## src/rtl/dice_pkg.sv

```systemverilog
// Shared dice definitions: face range, bus widths and roller FSM encodings.
// The sum width is also what the game controller uses for its sum input.
package dice_pkg;

    localparam int DIE_W   = 3;
    localparam int SUM_W   = 4;
    localparam int STATE_W = 2;

    localparam logic [DIE_W-1:0] DIE_MIN = 3'd1;
    localparam logic [DIE_W-1:0] DIE_MAX = 3'd6;

    localparam logic [STATE_W-1:0] IDLE    = 2'd0;
    localparam logic [STATE_W-1:0] ROLLING = 2'd1;
    localparam logic [STATE_W-1:0] SETTLED = 2'd2;

    function automatic logic [DIE_W-1:0] die_next(input logic [DIE_W-1:0] d);
        return (d == DIE_MAX) ? DIE_MIN : d + 1'b1;
    endfunction

endpackage

```

## src/rtl/btn_debounce.sv

```systemverilog
// Synchronizes the raw roll button and filters bounces shorter than DEBOUNCE_CYCLES.
// Latency: a steady level reaches rb_o 2+DEBOUNCE_CYCLES edges after first being sampled.
// No backpressure: free-running level filter.
module btn_debounce #(
    parameter int DEBOUNCE_CYCLES = 4
) (
    input  logic clk,
    input  logic rst_n,
    input  logic btn_i,
    output logic rb_o
);

    localparam int CW = (DEBOUNCE_CYCLES < 2) ? 1 : $clog2(DEBOUNCE_CYCLES);
    localparam logic [CW-1:0] CNT_LAST = CW'(DEBOUNCE_CYCLES - 1);

    logic         btn_m;
    logic         btn_s;
    logic [CW-1:0] cnt;

    always_ff @(posedge clk or negedge rst_n) begin
        if (!rst_n) begin
            btn_m <= 1'b0;
            btn_s <= 1'b0;
        end else begin
            btn_m <= btn_i;
            btn_s <= btn_m;
        end
    end

    // A differing level must persist for DEBOUNCE_CYCLES consecutive cycles to be accepted.
    always_ff @(posedge clk or negedge rst_n) begin
        if (!rst_n) begin
            cnt  <= '0;
            rb_o <= 1'b0;
        end else if (btn_s == rb_o) begin
            cnt <= '0;
        end else if (cnt == CNT_LAST) begin
            cnt  <= '0;
            rb_o <= btn_s;
        end else begin
            cnt <= cnt + 1'b1;
        end
    end

endmodule

```

## src/rtl/dice_roller.sv

```systemverilog
// Debounces the roll button and spins two cascaded 1..6 dice while roll_i is high.
// Latency: dice step each roll_i cycle; sum_o is combinational; sum_valid_o one cycle after roll_i falls.
// No backpressure: roll_i is a level request from the game controller.
module dice_roller
    import dice_pkg::*;
#(
    parameter int DEBOUNCE_CYCLES = 4,
    parameter int CNT_W           = 8
) (
    input  logic             clk,
    input  logic             rst_n,
    input  logic             btn_i,
    input  logic             roll_i,
    output logic             rb_o,
    output logic [DIE_W-1:0] die1_o,
    output logic [DIE_W-1:0] die2_o,
    output logic [SUM_W-1:0] sum_o,
    output logic             sum_valid_o,
    output logic [CNT_W-1:0] roll_count_o
);

    logic [STATE_W-1:0] state;

    btn_debounce #(
        .DEBOUNCE_CYCLES(DEBOUNCE_CYCLES)
    ) u_btn_debounce (
        .clk  (clk),
        .rst_n(rst_n),
        .btn_i(btn_i),
        .rb_o (rb_o)
    );

    // die2 only advances when die1 wraps, giving a 36-cycle joint period.
    always_ff @(posedge clk or negedge rst_n) begin
        if (!rst_n) begin
            die1_o <= DIE_MIN;
            die2_o <= DIE_MIN;
        end else if (roll_i) begin
            die1_o <= die_next(die1_o);
            if (die1_o == DIE_MAX) begin
                die2_o <= die_next(die2_o);
            end
        end
    end

    // Kept combinational so the controller sees the final sum in the cycle roll_i drops.
    assign sum_o = {1'b0, die1_o} + {1'b0, die2_o};

    always_ff @(posedge clk or negedge rst_n) begin
        if (!rst_n) begin
            state        <= IDLE;
            roll_count_o <= '0;
        end else begin
            case (state)
                IDLE:    if (roll_i) state <= ROLLING;
                ROLLING: begin
                    if (!roll_i) begin
                        state <= SETTLED;
                        if (roll_count_o != {CNT_W{1'b1}}) begin
                            roll_count_o <= roll_count_o + 1'b1;
                        end
                    end
                end
                SETTLED: if (roll_i) state <= ROLLING;
                default: state <= IDLE;
            endcase
        end
    end

    assign sum_valid_o = (state == SETTLED);

endmodule

```

## config.mk

```make
export PLATFORM = asap7
export DESIGN_NAME = dice_roller
export DESIGN_NICKNAME = d
export VERILOG_FILES = /design/src/rtl/dice_pkg.sv /design/src/rtl/btn_debounce.sv /design/src/rtl/dice_roller.sv
export SDC_FILE = /design/constraint.sdc
export NUM_CORES = 1
export LEC_CHECK = 0
export BUFFER_PORTS_ARGS = -buffer_cell BUFx4_ASAP7_75t_R
export CAP_MARGIN = 20
export CORE_UTILIZATION = 45
export CORNER = BC
export DETAILED_ROUTE_END_ITERATION = 10
export PLACE_DENSITY = 0.65
export SYNTH_ARGS = -nofsm -noshare
export SYNTH_HDL_FRONTEND = slang
export SYNTH_SLANG_ARGS = --single-unit
export TNS_END_PERCENT = 50
```

## constraint.sdc

```tcl
# times in ps, capacitances in fF
create_clock -name clk -period 230 [get_ports clk]
set_input_delay 34.5 -clock clk [delete_from_list [all_inputs] [get_ports clk]]
set_output_delay 34.5 -clock clk [all_outputs]
set_load 3 [all_outputs]
```

==> summary.md, run 1 <==
| Metric | Value |
|---|---|
| M4 routed WL | `between 20 and 25 microns` |
| DR WL M3 | `134 microns` |
| GR Util All Layers | `5.564%` |
| Commonest non-fill, non-tap cell in the layout | `BUFx4` |
| RSZ-0062 raised after global routing | `no` |
| Core area | `between 30 and 40 sq um` |
| Worst-Margin Slew | `about 44 ps` |
| Distinct cells, synth | `24` |
| Gpl congestion | `0.5022` |
| R2R depth | `7` |
| Initial DRC count | `24` |
| Commonest cells after routing, fill and taps aside | `BUFx4 (23), DFFASRHQNx1 (21), TIEHIx1 (21)` |
| Overflow left after global routing | `0` |
| Post-synthesis area per instance | `0.1500 sq um` |
| WL M2 | `96 microns` |
| FP Rows | `21` |
| Post-Syn Instances | `105` |
| Largest delay share family, worst path | `XOR/XNOR gates` |
| Die extent in y | `7.915 microns` |
| Post-DP HPWL | `between 200 and 250 microns` |
| Worst-path clk slew | `between 20 and 30 ps` |
| CTS tree | `done` |
| Worst-path fanout max | `2` |
| Crit path DAT | `between 150 and 200 ps` |
| Post-layout net count | `between 150 and 200` |
| First-pass detailed-route iteration total | `2` |
| Max-cap violations | `0` |
| Vias in the first global route | `between 1000 and 1500` |
| Critical-path cell list | `OR2x2 > FAx1 > XNOR2x2 > XNOR2x2 > BUFx4` |
| WL/cell | `between 1 and 1.5 microns` |
| Final Hold Vio Count | `0` |
| Antenna viol nets, final | `0` |
| Largest net degree at the start of global routing | `22` |
| Worst Setup Start Kind | `flip-flop` |
| Layout cell share with drive strength beyond 1 | `36.08%` |
| Final instance area | `about 21 sq um` |
| Slowest CP cell | `DFFASRHQNx1` |
| DRC Markers | `0` |
| Clk Latency, worst-skew pair | `35 ps` |
| Final Cycle Share | `between 90 and 100%` |
| CP most frequent cell | `XNOR2x2` |
| CP Class | `reg2out` |
| Mapped Area | `15.75 sq um` |
| Area Overhead vs Synth | `32.97%` |
| Fin Hold WS | `~1.4 ps` |
| Critical Path Max Stage Delay | `about 46 ps` |
| Diodes inserted | `0` |
| Critical Path RT | `roughly 200 ps` |
| DRT Wirelength | `roughly 270 microns` |
| Routed vias/inst | `5.505` |
| Worst slew margin | `a little under nine tenths` |
| Sequential-to-total area share from yosys stat | `50.56%` |
| Minimum clock period | `roughly 220 ps` |
| # resized after CTS | `0` |
| Critical Path Sink Type | `output port` |
| Clk sinks | `21` |
| Total leakage power | `slightly above 10 nW` |
| Port buffer count | `23` |
| Die Width | `7.915 microns` |
| Final setup skew | `between 3 and 4 ps` |
| Status | `complete, no violations` |
| H-Tree Depth | `1` |
| Synth warn | `1` |
| Stages on worst setup path | `5` |
| Io pins | `24` |
| Die ar. | `62.65 sq um` |
| Fmax | `approximately 4500 MHz` |
| WP buf/inv | `1` |
| Via count | `1101` |
| CTS Buffer Depth | `2` |
| Initial Utilization | `a little under half` |
| Pwr per Cell Area | `40990 nW/um^2` |
| First-pass GRT wire length | `approximately 440 microns` |
| Num CTS Buffers | `3` |
| Worst min path class | `in2async` |
| Peak VDD IR | `19.60 mV` |
| Post-placement cell area | `~20 sq um` |
| # setup viols final | `0` |
| Clock root cell | `BUFx2` |
| Final slew viol count | `0` |
| TNS Setup | `0 ps` |
| Number of synthesized register bits | `21` |
Yosys cell counts:
| cell type | count | share of area [%] |
|---|---|---|
| OR3x1 | 7 | 3.9 |
| OR4x1 | 7 | 4.5 |
| DFFASRHQNx1 | 21 | 51 |
| TIEHIx1 | 1 | 0.28 |
| INVx1 | 20 | 5.6 |
| XNOR2x2 | 4 | 4.1 |
| AND2x2 | 6 | 3.3 |
| BUFx6f | 1 | 0.93 |
| AND4x1 | 2 | 1.3 |
| NOR2x1 | 5 | 2.8 |
| MAJx2 | 2 | 1.7 |
| XOR2x2 | 3 | 3.1 |
| AOI21x1 | 4 | 3.0 |
| OA211x2 | 1 | 0.74 |
| AOI211x1 | 1 | 1.1 |
| OR2x2 | 1 | 0.56 |
| XNOR2x1 | 1 | 1.1 |
| AO21x1 | 5 | 2.8 |
| OA21x2 | 5 | 3.2 |
| NAND2x1 | 3 | 1.7 |
| OAI21x1 | 2 | 1.5 |
| FAx1 | 1 | 1.3 |
| BUFx3 | 1 | 0.56 |
| AND3x1 | 1 | 0.56 |
power by group:
part	internal (mW)	total (mW)	leakage (nW)	switching [mW]
logic	0.295	0.523	7.71	0.228
clock network	0.0233	0.0650	0.174	0.0416
registers	0.208	0.271	2.49	0.0630
worst reg2reg max path, stage by stage, from the launching register on:
cell and delay (ps):
DFFASRHQNx1 46, BUFx3 15, BUFx3 11, BUFx3 15, INVx1 11, OR4x1 38, OR4x1 33, OAI21x1 7
kinds of logic after synthesis:
| kind of cell | after synthesis | share of synthesized area, % |
|---|---|---|
| and+or+nand+nor | 32 | 18.61 |
| adders and majority gates | 3 | 2.963 |
| buffers and inverters | 22 | 7.037 |
| AOI/OAI and AO/OA | 18 | 12.31 |
| xor gates and xnor gates | 8 | 8.241 |
| DFF | 21 | 50.56 |
| other | 1 | 0.2778 |
stage by stage:
stage               std cells  util [%]  total power, mW  setup WS, ps
floorplan                 125         -           0.5953         45.49
global placement          191     60.59           0.7733         45.47
detailed placement        191     60.59           0.7793         43.78
CTS                       195     61.47           0.8422         2.010
global route              200     62.73           0.8865      0.001027
finish                    200     62.73           0.8582         5.482
final timing paths:
kind	from	slack, ps	end
max	die1_o[0]	5	sum_o[2]
min	rst_n	1	die1_o[2]
max reg2reg	die1_o[0]	41	die2_o[2]
min reg2reg	u_btn_debounce.btn_m	32	u_btn_debounce.btn_s
max in group asynchronous	rst_n	202	die2_o[0]
min in group clk	btn_i	13	u_btn_debounce.btn_m
registers in the layout, indices dropped and copies added, names as in the netlist:
register,flops
roll_count_o,8
u_btn_debounce.rb_o,1
state,2
u_btn_debounce.btn_s,1
u_btn_debounce.btn_m,1
die2_o,3
u_btn_debounce.cnt,2
die1_o,3
final cells by class:
type                       count  area (sq um)
inverter                      20        0.8748
timing repair buffer          31         3.033
sequential                    21         7.961
fill                         186         12.44
tap                           42         1.225
clock buffer                   4        0.2916
tie                           21        0.9185
multi-input combinational     61         6.634
what timing repair did:
action                     4_1_cts  5_1_grt
hold endpoints to repair         0        1
setup buffers                    0        4
hold buffers                     0        1
setup endpoints to repair        0        1
per-layer routing:
metal | share of wire (%) | global-route usage, % | vias up
M4 | 8.3 | 2.273 | 15
M7 | 0 | 0 | -
M5 | 4.9 | 2.071 | 0
M2 | 36 | 11.19 | 613
M1 | - | - | 421
M6 | 0 | 0 | 0
M3 | 50 | 11.73 | 52
Power figures use the tool's default switching activity.
==> inputs of run 2 (changes only) <==
- RECOVER_POWER: default -> 100
==> run 2 against run 1 <==
Register-to-register slack lost 5 ps. Sequential cell count is the same. Hold slack improved by 3.3 ps. Sequential power about the same.
==> summary.md, run 2 (synthesis gave the netlist of run 1 again) <==
| Metric | Value |
|---|---|
| Io pins | `24 (unchanged)` |
| CTS Buffer Depth | `2 (unchanged)` |
| Minimum clock period | `223.5 ps (-0.9985 ps)` |
| Largest net degree at the start of global routing | `22 (unchanged)` |
| Crit path DAT | `189 ps (about the same)` |
| Vias in the first global route | `1040 (unchanged)` |
| Routed vias/inst | `5.450 (-1.0%)` |
| Largest delay share family, worst path | `XOR/XNOR gates` |
| RSZ-0062 raised after global routing | `no` |
| Fmax | `4474 MHz (+0.45%)` |
| FP Rows | `21 (unchanged)` |
| H-Tree Depth | `1 (unchanged)` |
| Peak VDD IR | `19.18 mV (-2.2%)` |
| Worst-path clk slew | `26 ps (about the same)` |
| Initial DRC count | `24 (unchanged)` |
| Worst Setup Start Kind | `flip-flop` |
| Critical Path Max Stage Delay | `46 ps (about the same)` |
| Initial Utilization | `47.18% (unchanged)` |
| # resized after CTS | `0 (unchanged)` |
| Die extent in y | `7.915 microns (unchanged)` |
| Worst-Margin Slew | `70.27 ps (+26.15 ps)` |
| Top flop regs | `roll_count_o x8, die1_o x3, die2_o x3` |
| CP most frequent cell | `XNOR2x2` |
| Area Overhead vs Synth | `32.32%` |
| Diodes inserted | `0 (unchanged)` |
| WL/cell | `1.325 microns (-0.38%)` |
| First-pass detailed-route iteration total | `2 (unchanged)` |
| Post-Place Cells | `191 (unchanged)` |
| Clk sinks | `21 (unchanged)` |
| Worst slew margin | `78.04% (-8.2 points)` |
| Clk Latency, worst-skew pair | `35 ps (about the same)` |
| Final cell count without fillers | `200 (unchanged)` |
| Die ar. | `62.65 sq um (unchanged)` |
| CP Class | `reg2out` |
| PnR worst setup slack | `6.480 ps (+0.9985 ps)` |
| Final slew viol count | `0 (unchanged)` |
| Clock root cell | `BUFx2` |
| Port buffer count | `23 (unchanged)` |
| Final Hold Vio Count | `0 (unchanged)` |
| Total leakage power | `10.23 nW (-1.4%)` |
| Worst-path fanout max | `2 (unchanged)` |
| Via count | `1090 (-1.0%)` |
| CTS tree | `done` |
| Final Cycle Share | `97.18% (-0.43 points)` |
| Pwr per Cell Area | `40820 nW/um^2 (-0.42%)` |
| Commonest cells after routing, fill and taps aside | `BUFx4 (22), DFFASRHQNx1 (21), TIEHIx1 (21)` |
| Worst min path class | `in2async` |
| Die Width | `7.915 microns (unchanged)` |
| Post-placement cell area | `20.22 sq um (unchanged)` |
| Top reg by flops | `roll_count_o` |
| Post-layout net count | `164 (unchanged)` |
| DRC Markers | `0 (unchanged)` |
| Commonest non-fill, non-tap cell in the layout | `BUFx4` |
| Critical Path RT | `196 ps (about the same)` |
| Max-cap violations | `0 (unchanged)` |
| Critical Path Sink Type | `output port` |
| Post-place setup slack | `43.78 ps (unchanged)` |
| GR Util All Layers | `5.564% (unchanged)` |
| First-pass GRT wire length | `441 microns (unchanged)` |
| Fin Hold WS | `4.716 ps (+3.324 ps)` |
| Gpl congestion | `0.5022 (unchanged)` |
| Post-DP HPWL | `203.7 microns (unchanged)` |
| Final setup skew | `3.209 ps (-0.08665 ps)` |
| # setup viols final | `0 (unchanged)` |
| Final instance area | `20.83 sq um (-0.49%)` |
| Status | `complete, no violations` |
| Layout cell share with drive strength beyond 1 | `36.08% (unchanged)` |
| Slowest CP cell | `DFFASRHQNx1` |
| WP buf/inv | `1 (unchanged)` |
| Critical-path cell list | `OR2x2 > FAx1 > XNOR2x2 > XNOR2x2 > BUFx4` |
| Max reg flops | `8 (unchanged)` |
| DRT Wirelength | `265 microns (-0.38%)` |
| Num CTS Buffers | `3 (unchanged)` |
| Antenna viol nets, final | `0 (unchanged)` |
| TNS Setup | `0 ps (unchanged)` |
| Core area | `33.37 sq um (unchanged)` |
| Overflow left after global routing | `0 (unchanged)` |
run 2: timing repair:
| item | CTS | global route |
|---|---|---|
| setup buffers | 0 | 4 |
| endpoints found under the hold margin | 0 | 1 |
| setup endpoints to repair | 0 | 1 |
| hold buffers | 0 | 1 |
run 2: final cells by class:
cell class | count | area, sq um
Fill cell | 188 | 12.54
Sequential cell | 21 | 7.961
Multi-Input combinational cell | 61 | 6.634
Timing Repair Buffer | 31 | 2.931
Tap cell | 42 | 1.225
Tie cell | 21 | 0.9185
Inverter | 20 | 0.8748
Clock buffer | 4 | 0.2916
run 2: through the flow:
step                      utilization, %  power [mW]
final                              62.43      0.8504
after global placement             60.59      0.7733
after floorplan                        -      0.5953
after detailed placement           60.59      0.7793
after CTS                          61.47      0.8422
after global routing               62.43      0.8789
run 2: worst paths after layout:
path                                      start                   end  slack, ps  cells past startpoint
max                                   die1_o[0]              sum_o[2]          6                      5
max reg2reg                           die1_o[0]             die2_o[2]         36                      7
min                                       rst_n             die1_o[2]          5                      1
min reg2reg                u_btn_debounce.btn_m  u_btn_debounce.btn_s         32                      1
max in group asynchronous                 rst_n             die2_o[0]        189                      1
min in group clk                          btn_i  u_btn_debounce.btn_m         13                      2
run 2: routing by layer:
metal	wire length (microns)	global-route usage, %	vias up	share of wire, %
M3	133	11.73	47	50
M4	21	2.273	15	7.9
M2	97	11.19	607	37
M5	13	2.071	0	4.9
M1	-	-	421	-
M7	0	0	-	0
M6	0	0	0	0
run 2: power by group:
group | switching (mW) | internal, mW | total, mW
combinational | 0.228 | 0.288 | 0.515
clock | 0.0415 | 0.0233 | 0.0648
sequential | 0.0626 | 0.208 | 0.270
total | 0.332 | 0.519 | 0.850
==> inputs of run 3 (changes only) <==
--- a/config.mk
+++ b/config.mk
@@ -11,4 +11,5 @@
 export CORNER = BC
 export DETAILED_ROUTE_END_ITERATION = 10
+export HOLD_SLACK_MARGIN = 15.0
 export PLACE_DENSITY = 0.65
 export RECOVER_POWER = 100
==> constraint.sdc (replaced) <==
# times in ps, capacitances in fF
create_clock -name clk -period 230 [get_ports clk]
set_input_delay 34.5 -clock clk [delete_from_list [all_inputs] [get_ports clk]]
set_output_delay 34.5 -clock clk [all_outputs]
set_load 1 [all_outputs]
==> run 3 against run 2 <==
Via count down 1.1%. Non-clock buffer count up 3. Sequential share of layout area down 0.71 points. Combinational power down 14%. Maximum frequency up 0.98%. Die area unchanged. Clock power up 39%. Global-route usage down 0.17 points. Register-to-register slack better by 13 ps. Critical endpoint unchanged. Cell area up 1.9%.
==> summary.md, run 3 (synthesis gave the netlist of run 1 again) <==
| Metric | Value |
|---|---|
| Status | `complete, no violations` |
| DRT Wirelength | `252 microns (-4.9%)` |
| Worst Setup Start Kind | `flip-flop` |
| Via count | `1078 (-1.1%)` |
| Worst-path clk slew | `27 ps (about the same)` |
| Num CTS Buffers | `3 (unchanged)` |
| H-Tree Depth | `1 (unchanged)` |
| Commonest non-fill, non-tap cell in the layout | `BUFx4` |
| GR Util All Layers | `5.398% (-0.17 points)` |
| Die Width | `7.915 microns (unchanged)` |
| Final Cycle Share | `96.24% (-0.94 points)` |
| Initial DRC count | `24 (unchanged)` |
| Port buffer count | `23 (unchanged)` |
| Worst flop-to-flop path endpoint | `roll_count_o[4]` |
| Antenna viol nets, final | `0 (unchanged)` |
| Diodes inserted | `0 (unchanged)` |
| Vias in the first global route | `1058 (+1.7%)` |
| Routed vias/inst | `5.310 (-2.6%)` |
| WP buf/inv | `1 (unchanged)` |
| Layout cell share with drive strength beyond 1 | `37.27% (+1.2 points)` |
| Io pins | `24 (unchanged)` |
| CTS tree | `done` |
| Critical Path Max Stage Delay | `45 ps (about the same)` |
| Clk Latency, worst-skew pair | `35 ps (about the same)` |
| RSZ-0062 raised after global routing | `no` |
| Critical-path cell list | `OR2x2 > FAx1 > XNOR2x2 > XNOR2x2 > BUFx4` |
| Final slew viol count | `0 (unchanged)` |
| Die extent in y | `7.915 microns (unchanged)` |
| Fin Hold WS | `18.34 ps (+13.62 ps)` |
| R2R setup slack | `49 ps (+13 ps)` |
| R2R depth | `4 (-3)` |
| Overflow left after global routing | `0 (unchanged)` |
| # setup viols final | `0 (unchanged)` |
| Top reg by flops | `roll_count_o` |
| Post-layout net count | `167 (+1.8%)` |
| Largest net degree at the start of global routing | `20 (-9.1%)` |
| WL/cell | `1.241 microns (-6.3%)` |
| Critical Path Sink Type | `output port` |
| Minimum clock period | `221.4 ps (-2.164 ps)` |
| Crit path DAT | `187 ps (-2 ps)` |
| Hold Path Sink | `state[0]` |
| Total leakage power | `10.54 nW (+3.0%)` |
| Clock root cell | `BUFx2` |
| CP most frequent cell | `XNOR2x2` |
| First-pass GRT wire length | `430 microns (-2.5%)` |
| TNS Setup | `0 ps (unchanged)` |
| Final setup skew | `2.486 ps (-0.7229 ps)` |
| Reg2Reg Launch Point | `roll_count_o[0]` |
| Gpl congestion | `0.5028 (+0.12%)` |
| Post-DP HPWL | `192.8 microns (-5.4%)` |
| # resized after CTS | `0 (unchanged)` |
| Fin util | `63.61% (+1.2 points)` |
| Pwr per Cell Area | `37950 nW/um^2 (-7.0%)` |
| Max reg flops | `8 (unchanged)` |
| Peak VDD IR | `17.75 mV (-7.5%)` |
| Worst-path fanout max | `2 (unchanged)` |
| Area Overhead vs Synth | `34.82%` |
| Final Hold Vio Count | `0 (unchanged)` |
| HP Start | `roll_i` |
| Largest delay share family, worst path | `XOR/XNOR gates` |
| Worst-Margin Slew | `63.65 ps (-6.625 ps)` |
| Hold Crit Depth | `2` |
| Initial Utilization | `47.18% (unchanged)` |
| Critical Path RT | `196 ps (about the same)` |
| Top flop regs | `roll_count_o x8, die1_o x3, die2_o x3` |
| DRC Markers | `0 (unchanged)` |
| Number of filler cells placed in the layout | `185 (-1.6%)` |
| First-pass detailed-route iteration total | `2 (unchanged)` |
| CP Class | `reg2out` |
| FP Rows | `21 (unchanged)` |
| Die ar. | `62.65 sq um (unchanged)` |
| Worst min path class | `in2reg` |
| Clk sinks | `21 (unchanged)` |
| Slowest CP cell | `DFFASRHQNx1` |
| Commonest cells after routing, fill and taps aside | `BUFx4 (23), DFFASRHQNx1 (21), TIEHIx1 (21)` |
| Fmax | `4518 MHz (+0.98%)` |
| Core area | `33.37 sq um (unchanged)` |
| Max-cap violations | `0 (unchanged)` |
| CTS Buffer Depth | `2 (unchanged)` |
| Worst slew margin | `80.11% (+2.1 points)` |
==> run 3: cell count changes in the layout (fill, tap and decap cells not counted), sizes merged <==
cell	change
BUF	+3
==> run 3: worst max path at each step <==
stage | depth (start not counted) | start | endpoint | slack [ps]
5_1_grt | 5 | die1_o[0] | sum_o[2] | 3
4_1_cts | 4 | die1_o[1] | sum_o[2] | 4
3_5_place_dp | 4 | die1_o[1] | sum_o[2] | 46
3_3_place_gp | 4 | die1_o[1] | sum_o[2] | 47
6_report | 5 | die1_o[0] | sum_o[2] | 9
2_1_floorplan | 4 | die2_o[0] | sum_o[2] | 49
==> run 3: worst reg2reg max path: stages, from the launching register on <==
cell	delay, ps
DFFASRHQNx1	54
OR3x1	27
OR4x1	44
OR3x1	33
XNOR2x1	10
==> run 3: cell type report <==
type	instances	area, sq um	share of cell area, %
clock buffers	4	0.4520	2.129
inverters	20	0.8748	4.121
multi-input cells	61	6.634	31.25
flip-flops and latches	21	7.961	37.50
well taps	42	1.225	5.769
tie cells	21	0.9185	4.327
repair buffers	34	3.164	14.90
==> run 3: per-layer routing <==
layer  wire length [microns]  up-vias  GRT usage [%]
M1                         -      426              -
M2                       101      598          11.66
M3                       123       42          10.62
M4                        20       12          2.410
M5                         7        0          1.929
M6                         0        0              0
M7                         0        -              0
==> run 3: where the power goes <==
part | switching (mW) | internal [mW]
sequential | 0.0630 | 0.208
combinational | 0.164 | 0.281
clock | 0.0431 | 0.0472
==> run 3: repair_timing <==
item                                    CTS  global route
endpoints found under the setup margin    0             1
hold buffers                              6             0
setup buffers                             0             2
endpoints found under the hold margin    22             0
==> run 3: metrics by stage <==
step	std cells	worst slack, ps	power, mW	cell area, sq um
CTS	201	4.223	0.8081	21.11
finish	203	8.644	0.8056	21.23
global placement	191	47.46	0.7129	20.22
floorplan	125	49.05	0.5351	16.62
global route	203	2.792	0.8333	21.23
detailed placement	191	46.23	0.7169	20.22
